### src/rtl/vram_arb.sv
// Time-slot arbiter that shares one VRAM port between video reads and blitter accesses.
// Read data comes back through a two-stage owner tag pipeline to the requester's port.
module vram_arb #(
  parameter int BLIT_EVERY = 2
) (
  input  logic        clk,
  input  logic        reset_i,
  input  logic        video_ena_i,
  input  logic        vgen_sel_i,
  input  logic [15:0] vgen_addr_i,
  output logic [15:0] vgen_data_o,
  output logic        vgen_ack_o,
  output logic        blit_cycle_o,
  input  logic        blit_sel_i,
  input  logic        blit_wr_i,
  input  logic [15:0] blit_addr_i,
  input  logic [15:0] blit_data_i,
  output logic [15:0] blit_data_o,
  output logic        blit_ack_o,
  output logic        vram_sel_o,
  output logic        vram_wr_o,
  output logic [15:0] vram_addr_o,
  output logic [15:0] vram_data_o,
  input  logic [15:0] vram_data_i
);

  localparam logic [2:0] LAST_SLOT = 3'(BLIT_EVERY - 1);
  // With a period of one every slot belongs to the blitter.
  localparam bit VIDEO_SLOTS = (BLIT_EVERY > 1);

  typedef enum logic [1:0] {
    TAG_NONE = 2'd0,
    TAG_VID  = 2'd1,
    TAG_BLIT = 2'd2
  } tag_t;

  logic [2:0]  r_slot_cnt;
  logic        r_blit_cycle;
  logic        r_blit_edge;
  logic        r_vram_sel;
  logic        r_vram_wr;
  logic [15:0] r_vram_addr;
  logic [15:0] r_vram_data;
  tag_t        r_tag1;
  logic        r_rd1;
  tag_t        r_tag2;
  logic [15:0] r_vgen_data;
  logic        r_vgen_ack;
  logic [15:0] r_blit_data;
  logic        r_blit_ack;

  logic w_slot_last;
  logic w_blit_take;
  logic w_vid_take;

  assign w_slot_last = (r_slot_cnt == LAST_SLOT);
  // r_blit_edge is blit_cycle_o from the previous cycle, marking a blit capture edge.
  assign w_blit_take = r_blit_edge && blit_sel_i;
  assign w_vid_take  = !r_blit_edge && VIDEO_SLOTS && video_ena_i && vgen_sel_i;

  always_ff @(posedge clk) begin
    if (reset_i) begin
      r_slot_cnt   <= '0;
      r_blit_cycle <= 1'b0;
      r_blit_edge  <= 1'b0;
      r_vram_sel   <= 1'b0;
      r_vram_wr    <= 1'b0;
      r_vram_addr  <= '0;
      r_vram_data  <= '0;
      r_tag1       <= TAG_NONE;
      r_rd1        <= 1'b0;
      r_tag2       <= TAG_NONE;
      r_vgen_data  <= '0;
      r_vgen_ack   <= 1'b0;
      r_blit_data  <= '0;
      r_blit_ack   <= 1'b0;
    end else begin
      if (!video_ena_i || w_slot_last) begin
        r_slot_cnt <= '0;
      end else begin
        r_slot_cnt <= r_slot_cnt + 3'd1;
      end
      r_blit_cycle <= !video_ena_i || w_slot_last;
      r_blit_edge  <= r_blit_cycle;

      if (w_blit_take) begin
        r_vram_sel  <= 1'b1;
        r_vram_wr   <= blit_wr_i;
        r_vram_addr <= blit_addr_i;
        r_vram_data <= blit_data_i;
        r_tag1      <= TAG_BLIT;
        r_rd1       <= !blit_wr_i;
      end else if (w_vid_take) begin
        r_vram_sel  <= 1'b1;
        r_vram_wr   <= 1'b0;
        r_vram_addr <= vgen_addr_i;
        r_tag1      <= TAG_VID;
        r_rd1       <= 1'b1;
      end else begin
        r_vram_sel  <= 1'b0;
        r_vram_wr   <= 1'b0;
        r_tag1      <= TAG_NONE;
        r_rd1       <= 1'b0;
      end

      // Only reads travel down the tag pipe; writes never produce an ack.
      r_tag2 <= r_rd1 ? r_tag1 : TAG_NONE;

      r_vgen_ack <= (r_tag2 == TAG_VID);
      r_blit_ack <= (r_tag2 == TAG_BLIT);
      if (r_tag2 == TAG_VID) begin
        r_vgen_data <= vram_data_i;
      end
      if (r_tag2 == TAG_BLIT) begin
        r_blit_data <= vram_data_i;
      end
    end
  end

  assign blit_cycle_o = r_blit_cycle;
  assign vram_sel_o   = r_vram_sel;
  assign vram_wr_o    = r_vram_wr;
  assign vram_addr_o  = r_vram_addr;
  assign vram_data_o  = r_vram_data;
  assign vgen_data_o  = r_vgen_data;
  assign vgen_ack_o   = r_vgen_ack;
  assign blit_data_o  = r_blit_data;
  assign blit_ack_o   = r_blit_ack;

endmodule

### config.mk
export PLATFORM = ihp-sg13g2
export DESIGN_NAME = vram_arb
export DESIGN_NICKNAME = d
export VERILOG_FILES = /design/src/rtl/vram_arb.sv
export SDC_FILE = /design/constraint.sdc
export NUM_CORES = 1
export LEC_CHECK = 0
export BUFFER_PORTS_ARGS = -buffer_cell sg13g2_buf_4
export CAP_MARGIN = 0
export CORE_ASPECT_RATIO = 1.2
export CORE_MARGIN = 24
export CORE_UTILIZATION = 45
export CTS_CLUSTER_SIZE = 7
export DETAILED_ROUTE_END_ITERATION = 16
export GPL_ROUTABILITY_DRIVEN = 0
export PLACE_DENSITY_LB_ADDON = 0.12
export RECOVER_POWER = 25
export SLEW_MARGIN = 5
export SYNTH_ARGS = -nofsm -noshare
export SYNTH_HDL_FRONTEND = slang
export SYNTH_SLANG_ARGS = --single-unit
### constraint.sdc
create_clock -name clk -period 2.25 [get_ports clk]
set_input_delay 0.45 -clock clk [delete_from_list [all_inputs] [get_ports clk]]
set_output_delay 0.45 -clock clk [all_outputs]
set_load 0.03 [all_outputs]
---- Word-level counts from Yosys, hierarchy flattened ----
Index checks and enable logic that the tools add are counted.
cells by class
  muxes and demuxes ....................... 7
  add/subtract/negate cells ............... 1
  equality and inequality tests ........... 3
  bitwise gates (word level) .............. 2
  reduce and logical (&&, ||, !) cells .... 12
operators with widths
  cell                   count
  $mux W16               2
  $reduce_or A2 Y1       4
  $mux W1                4
  $add A3 B1 Y3 const B  1
  $eq A3 B1 Y1 const B   1
  $logic_and A1 B1 Y1    3
  $logic_not A1 Y1       3
  $eq A2 B1 Y1 const B   1
  $eq A2 B2 Y1 const B   1
  $mux W2                1
  $not A1 Y1             2
  $reduce_bool A2 Y1     1
  $logic_or A1 B1 Y1     1
word-level totals
  register bits after elaboration ......... 78
  output and inout port bits .............. 69

---- Logic depth before layout (Yosys ltp) ----
Gate-level depths: netlist of run 1.
  depth in word-level cells ............... 5
  depth in mapped cells ................... 6
  depth with buffers taken out ............ 3

---- Worst setup path after synthesis of run 1 ----
No wires, ideal clock.
  path type ............................... input to register
  from .................................... in video_ena_i
  to ...................................... reg r_vram_addr[7], in the netlist vram_addr_o[7]
  path slack .............................. 1.152 ns
  stages .................................. 6
  library setup time ...................... 0.126 ns
  data arrival time ....................... 0.972 ns
  buffers on the path ..................... 3
  required time ........................... 2.124 ns
  path through ............................ buf_8 nand3b_1 buf_4 buf_16 a221oi_1 nor3_1
between the ends
  longest elaborated chain between the ends .. 3
ends and longest elaborated chain
  item                               line  text
  start, declared                    8     input logic video_ena_i,
  $logic_and A1 B1 Y1 (2 in series)  59    assign w_vid_take = !r_blit_edge && VIDEO_SLOTS && video_ena_i && vgen_sel_i;
  $reduce_bool A2 Y1 (no line)       -
  end signal, assigned               89    r_vram_addr <= blit_addr_i;
  end signal, assigned               96    r_vram_addr <= vgen_addr_i;
  end, declared                      42    logic [15:0] r_vram_addr;
No other way between the ends.
A chain may end at the register's enable or synchronous reset.

---- Worst setup path in the final report of run 1 ----
  from .................................... reg r_blit_edge
  to ...................................... reg r_vram_data[0], in the netlist vram_data_o[0]
between the ends
  longest elaborated chain between the ends .. 1
ends and longest elaborated chain
  item                    line  text
  start, declared         39    logic r_blit_edge;
  start signal, assigned  84    r_blit_edge <= r_blit_cycle;
  $logic_and A1 B1 Y1     58    assign w_blit_take = r_blit_edge && blit_sel_i;
  end signal, assigned    90    r_vram_data <= blit_data_i;
  end, declared           43    logic [15:0] r_vram_data;
No other way between the ends.

==> results of run 1 <==
==> cells by family after synthesis <==
kind of cell | synth area share, %
AOI/OAI and AO/OA | 11.4
xor gates and xnor gates | 0.236
and+or+nand+nor | 21.8
other | 0.118
buffers and inverters | 4.36
DFF | 62.1
==> worst max-delay path by stage <==
stage,from,endpoint,depth (start not counted)
after floorplan,video_ena_i,vram_addr_o[7],6
after detailed placement,blit_sel_i,vram_data_o[12],7
after global placement,blit_sel_i,vram_data_o[0],7
after global routing,r_blit_edge,vram_data_o[10],6
final,r_blit_edge,vram_data_o[0],6
after CTS,vram_data_o[1],vram_data_o[1],1
==> cell type report <==
type                       count  area [µm²]
multi-input combinational    239        2060
tie                           78         566
timing repair buffer         173        2250
clock inverter                 2        10.9
sequential                    78        3820
clock buffer                  17         392
fill                         662        4200
==> sequential cells by signal (all words and copies together) (netlist names), 2 cells and up <==
register / count
blit_data_o: 16
r_tag2: 2
r_slot_cnt: 3
vram_data_o: 16
r_tag1: 2
vgen_data_o: 16
vram_addr_o: 16
==> Yosys cell counts <==
library cell,instances,share of area (%)
sg13g2_nand2_1,99,12
sg13g2_dfrbpq_1,78,62
sg13g2_a21oi_1,51,7.5
sg13g2_nor2_1,22,2.6
sg13g2_and2_1,20,2.9
sg13g2_a221oi_1,16,3.8
sg13g2_nor3_1,16,2.4
sg13g2_buf_1,13,1.5
sg13g2_buf_2,10,1.5
sg13g2_nand2b_1,4,0.59
sg13g2_nor2b_1,4,0.59
sg13g2_nor2b_2,3,0.62
sg13g2_nand3b_1,2,0.41
sg13g2_buf_16,1,0.74
sg13g2_buf_4,1,0.24
sg13g2_buf_8,1,0.38
sg13g2_o21ai_1,1,0.15
sg13g2_tiehi,1,0.12
sg13g2_xor2_1,1,0.24
==> stage by stage <==
step | hold WS [ps] | setup WS (ps) | utilization [%] | power (mW)
floorplan | 244 | 1150 | - | 2.05
global placement | 249 | 934 | 65.5 | 2.16
detailed placement | 249 | 890 | 65.5 | 2.17
CTS | 258 | 1110 | 68.5 | 3.05
global route | 241 | 937 | 68.4 | 3.12
finish | 257 | 1080 | 68.4 | 3.03
==> metal layers <==
metal	routed length (µm)	GRT usage [%]	vias up
Metal2	7980	18.6	1262
Metal4	207	0	0
Metal5	0	0	-
Metal1	-	-	1618
Metal3	6280	11.5	50
==> power groups by stage <==
stage                     Clock [mW]  Combinational [mW]  Sequential [mW]
after floorplan                    0              0.0756             1.97
after global placement             0               0.217             1.95
after detailed placement           0               0.220             1.95
after CTS                      0.903               0.221             1.93
after global routing           0.954               0.240             1.93
final                          0.882               0.220             1.93
==> worst max-delay path, delay by kind of cell (launching register included) <==
kind,cells,cell delay (ps)
buf+inv,3,520
simple gates,2,220
flops,1,210
compound gates,1,80
==> out/qor_table.md, run 1 <==
| Quantity | Reported |
|:---|:---|
| Outcome | finished, violations left |
| Violated checks | fanout limit |
| Clock tree from TritonCTS | built |
| Max stage delay cell, worst path | sg13g2_dfrbpq_1 |
| Cell internal pwr | 2.57 mW |
| Clock share of power | 29.1% |
| # DRC | 0 |
| Total number of tap cells | 0 |
| Critical Path Source Type | register |
| Count of final hold-check violations | 0 |
| Area grow syn2layout | 47.7% |
| Total Die Area | 27,300 µm² |
| Category of the most critical setup path | register to register |
| Pre-antenna DRT Iters | 4 |
| Net switching power figure | 0.465 mW |
| Routed wire length | 14,500 µm |
| Global-route wire length before repair | 21,900 µm |
| Largest net degree at the start of global routing | 17 |
| GRT Overall Usage | 7.34% |
| Worst r2r src | r_blit_edge |
| Detailed-placement wirelength estimate | 12,300 µm |
| Count of different cell masters after synthesis | 19 |
| Count of placed standard cells in the final layout, fillers left out | 587 |
| Period utilisation layout | 51.9% |
| Count of final max-slew check failures | 0 |
| Port buffer count | 138 |
| CP Cell Sequence | nand2_1, buf_1, buf_1, buf_1, nand2_1, a21oi_1 |
| FF+latch count, synth | 78 |
| Critical register-to-register path endpoint | vram_data_o[0] |
| DP Area | 8710 µm² |
| Number of cell instances on the worst register-to-register path | 6 |
| Antenna-violating nets left | 0 |
| Post-Layout Inst Area | 9100 µm² |
| Min-delay src | r_tag1[1] |
| Maximum VDD drop | 0.00613 V |
| X dimension of the die | 155 µm |
| Total core area | 13,300 µm² |
| Total global routing overflow | 0 |
| Average detailed-routed wire length per instance | 24.6 µm |
| Total setup buffers inserted after CTS | 0 |
| Hold buffer count at CTS | 0 |
| Leakage Power | 325 nW |
| Aggregate negative setup slack | 0 ps |
| Kind of path behind the tightest hold check | register to register |
| Die Span Y | 176 µm |
| Sequential share of power | 63.7% |
| CTS sink cnt | 78 |
| Slew Limit Headroom | 92.0% |
| Number of endpoints failing setup at the final stage | 0 |
| Final setup skew | 4.67 ps |
| Reg-to-reg slack, setup | 1080 ps |
| Worst-path maximum fanout | 8 |
| Required @ worst endpoint | 2450 ps |
| Number of diodes | 0 |
| Most common cell on crit path | sg13g2_buf_1 |
| H-tree depth reported by CTS | 4 |
| Post-synthesis area per instance | 17.9 µm² |
| Largest buffer count on any clock path | 2 |
| Top Ports | 139 |
| Post-layout net count | 657 |
| Skew-Pair Late Insertion Delay | 330 ps |
| Vias in the first global route | 3,154 |
| Initial antenna violation count | 0 |
| Root Buffer | sg13g2_buf_4 |
| Post-Synthesis Cell Area | 6160 µm² |
| Number of instances in the synthesized netlist | 344 |
| Max incr delay on CP | 210 ps |
| Number of max-fanout violations in the final report | 1 |
| Drt first-iter violations | 164 |
| Most common cell after layout, fill and taps aside | sg13g2_buf_4 |
| Post_cts resized | 0 |
| Power density over the cells | 333 nW/µm² |
| Final period demand of the worst path | 1170 ps |
| Vias per Instance | 4.99 |
| Sw frac | 15.3% |
| Initial standard-cell utilization of the core | 46.3% |
| Fraction of layout cells with a size suffix above 1 | 26.6% |
| Setup repair after global routing missed its margin | no |
| Count of max-cap constraint violations | 0 |
| Routed vias | 2,930 |
| Element type at the critical path end | register |
| Number of buffers inserted during clock tree synthesis | 17 |
| Hold path depth | 1 |
| Total placed cells including tap cells | 568 |
| Commonest non-fill, non-tap cells in the layout | 138 x sg13g2_buf_4, 99 x sg13g2_nand2_1, 78 x sg13g2_dfrbpq_1, 78 x sg13g2_tiehi, 51 x sg13g2_a21oi_1 |
| Number of rows in the core area | 33 |
| Crit path DAT | 1370 ps |
| Seq/Total Area, Yosys | 62.1% |
| Max frequency | 857 MHz |
| Endpoint, Worst Hold | r_tag2[1] |
| Power share of the combinational group | 7.3% |
| Slew at the pin closest to its max-slew limit | 200 ps |
| Clock slew seen by the registers of the worst setup and hold paths | 30 ps |
| Warning count from the yosys run | 1 |
Power figures use the tool's default switching activity.
==> run 2, diff against run 1 <==
==> constraint.sdc (replaced) <==
create_clock -name clk -period 1.16 [get_ports clk]
set_input_delay 0.232 -clock clk [delete_from_list [all_inputs] [get_ports clk]]
set_output_delay 0.232 -clock clk [all_outputs]
set_load 0.03 [all_outputs]
==> out/qor_table.md, run 2 (synthesis gave the netlist of run 1 again) <==
| Quantity | Reported |
|:---|:---|
| Post-layout power | 5.90 mW |
| Post-Layout Inst Area | 9090 µm² |
| Area grow syn2layout | 47.7% |
| Aggregate negative setup slack | 0 ps |
| GRT Overall Usage | 7.55% |
| Fin worst setup slack | 155 ps |
| Number of buffers inserted during clock tree synthesis | 17 |
| Port buffer count | 138 |
| Outcome | finished, violations left |
| Post_cts resized | 0 |
| Fraction of layout cells with a size suffix above 1 | 25.9% |
| Leakage Power | 323 nW |
| Global-route wire length before repair | 22,500 µm |
| Routed vias | 2,953 |
| Pre-antenna DRT Iters | 4 |
| Maximum VDD drop | 0.00655 V |
| Crit path DAT | 1210 ps |
| Max stage delay cell, worst path | sg13g2_nor2b_1 |
| Total core area | 13,300 µm² |
| Total of fill cells in the finished design | 670 |
| Root Buffer | sg13g2_buf_4 |
| Kind of path behind the tightest hold check | primary input to register |
| # DRC | 0 |
| Hold buffer count at CTS | 0 |
| Initial antenna violation count | 0 |
| Total setup buffers inserted after CTS | 0 |
| Vias per Instance | 5.00 |
| Place WS | 97.5 ps |
| CTS sink cnt | 78 |
| Total global routing overflow | 0 |
| Count of max-cap constraint violations | 0 |
| Most common cell after layout, fill and taps aside | sg13g2_buf_4 |
| Die Span Y | 176 µm |
| Number of endpoints failing setup at the final stage | 0 |
| Vias in the first global route | 3,170 |
| Detailed-placement wirelength estimate | 12,300 µm |
| Count of final hold-check violations | 0 |
| Top Ports | 139 |
| H-tree depth reported by CTS | 4 |
| Antenna-violating nets left | 0 |
| Category of the most critical setup path | register to register |
| Total number of tap cells | 0 |
| Critical Path Source Type | register |
| Required @ worst endpoint | 1360 ps |
| Reg-to-reg slack, setup | 150 ps |
| Number of diodes | 0 |
| Min Hold Slack | 59.4 ps |
| Total Die Area | 27,300 µm² |
| Max frequency | 995 MHz |
| Skew-Pair Late Insertion Delay | 340 ps |
| Number of max-fanout violations in the final report | 1 |
| Power density over the cells | 648 nW/µm² |
| Average detailed-routed wire length per instance | 24.8 µm |
| Worst-path maximum fanout | 7 |
| Clock tree from TritonCTS | built |
| Number of rows in the core area | 33 |
| Commonest non-fill, non-tap cells in the layout | 128 x sg13g2_buf_4, 99 x sg13g2_nand2_1, 78 x sg13g2_dfrbpq_1, 78 x sg13g2_tiehi, 51 x sg13g2_a21oi_1 |
| CP Buf/Inv Count | 1 |
| Slew at the pin closest to its max-slew limit | 338 ps |
| Initial standard-cell utilization of the core | 46.3% |
| Largest net degree at the start of global routing | 17 |
| X dimension of the die | 155 µm |
| Slew Limit Headroom | 86.5% |
| Clock slew seen by the registers of the worst setup and hold paths | 30 ps |
| Drt first-iter violations | 146 |
| Count of final max-slew check failures | 0 |
| Max incr delay on CP | 280 ps |
| Element type at the critical path end | register |
| Period utilisation layout | 86.7% |
| Final setup skew | 11.9 ps |
| Largest buffer count on any clock path | 2 |
| DP Area | 8790 µm² |
| Routed wire length | 14,600 µm |
| Final period demand of the worst path | 1010 ps |
| CP Cell Sequence | nor2b_1, buf_1, a221oi_1, nor3_1 |
| Post-layout net count | 661 |
| Cell class contributing the biggest share of worst-path delay | simple AND/OR/NAND/NOR gates |
| Setup repair after global routing missed its margin | no |
| Violated checks | fanout limit |
run 2: cell types whose count changed in the layout (fill, tap and decap cells not counted):
cell          change
sg13g2_buf_4     -10
sg13g2_buf_2      +5
sg13g2_buf_1      +7
sg13g2_buf_8      +2
run 2: layout make-up:
| cell class | count | area, µm² | area share, % |
|---|---|---|---|
| clock buffers | 17 | 392 | 4.31 |
| flip-flops and latches | 78 | 3820 | 42.0 |
| multi-input cells | 239 | 2060 | 22.6 |
| repair buffers | 177 | 2250 | 24.7 |
| clock inverters | 2 | 10.9 | 0.120 |
| tie cells | 78 | 566 | 6.23 |
run 2: worst reg2reg max path: cells and delay by family (launching register included):
family / cells / stage delay (ps)
buf+inv: 1 / 190
flops: 1 / 200
simple gates: 2 / 390
compound gates: 1 / 100
run 2: final timing paths:
check / start / depth (start not counted) / to
worst max-delay path: r_blit_edge / 4 / vram_addr_o[0]
worst min-delay path: blit_wr_i / 2 / vram_wr_o
worst max register to register: r_blit_edge / 4 / vram_addr_o[0]
worst min register to register: r_tag1[0] / 1 / r_tag2[0]
run 2: power breakdown:
group / switching (mW) / internal [mW] / total, mW
Sequential: 0.0235 / 3.72 / 3.74
Clock: 0.676 / 1.04 / 1.72
Combinational: 0.211 / 0.225 / 0.436
run 2: metal layers:
layer   part of all wire (%)  global-route usage (%)  routed length [µm]
Metal2                    55                    19.5                8080
Metal3                    44                    11.5                6390
Metal4                   1.1                  0.0667                 163
Metal5                     0                       0                   0
run 2: metrics by stage:
stage / utilization (%) / instances
2_1_floorplan: - / 421
3_3_place_gp: 66.1 / 572
3_5_place_dp: 66.1 / 572
4_1_cts: 69.2 / 591
5_1_grt: 68.4 / 591
6_report: 68.4 / 591
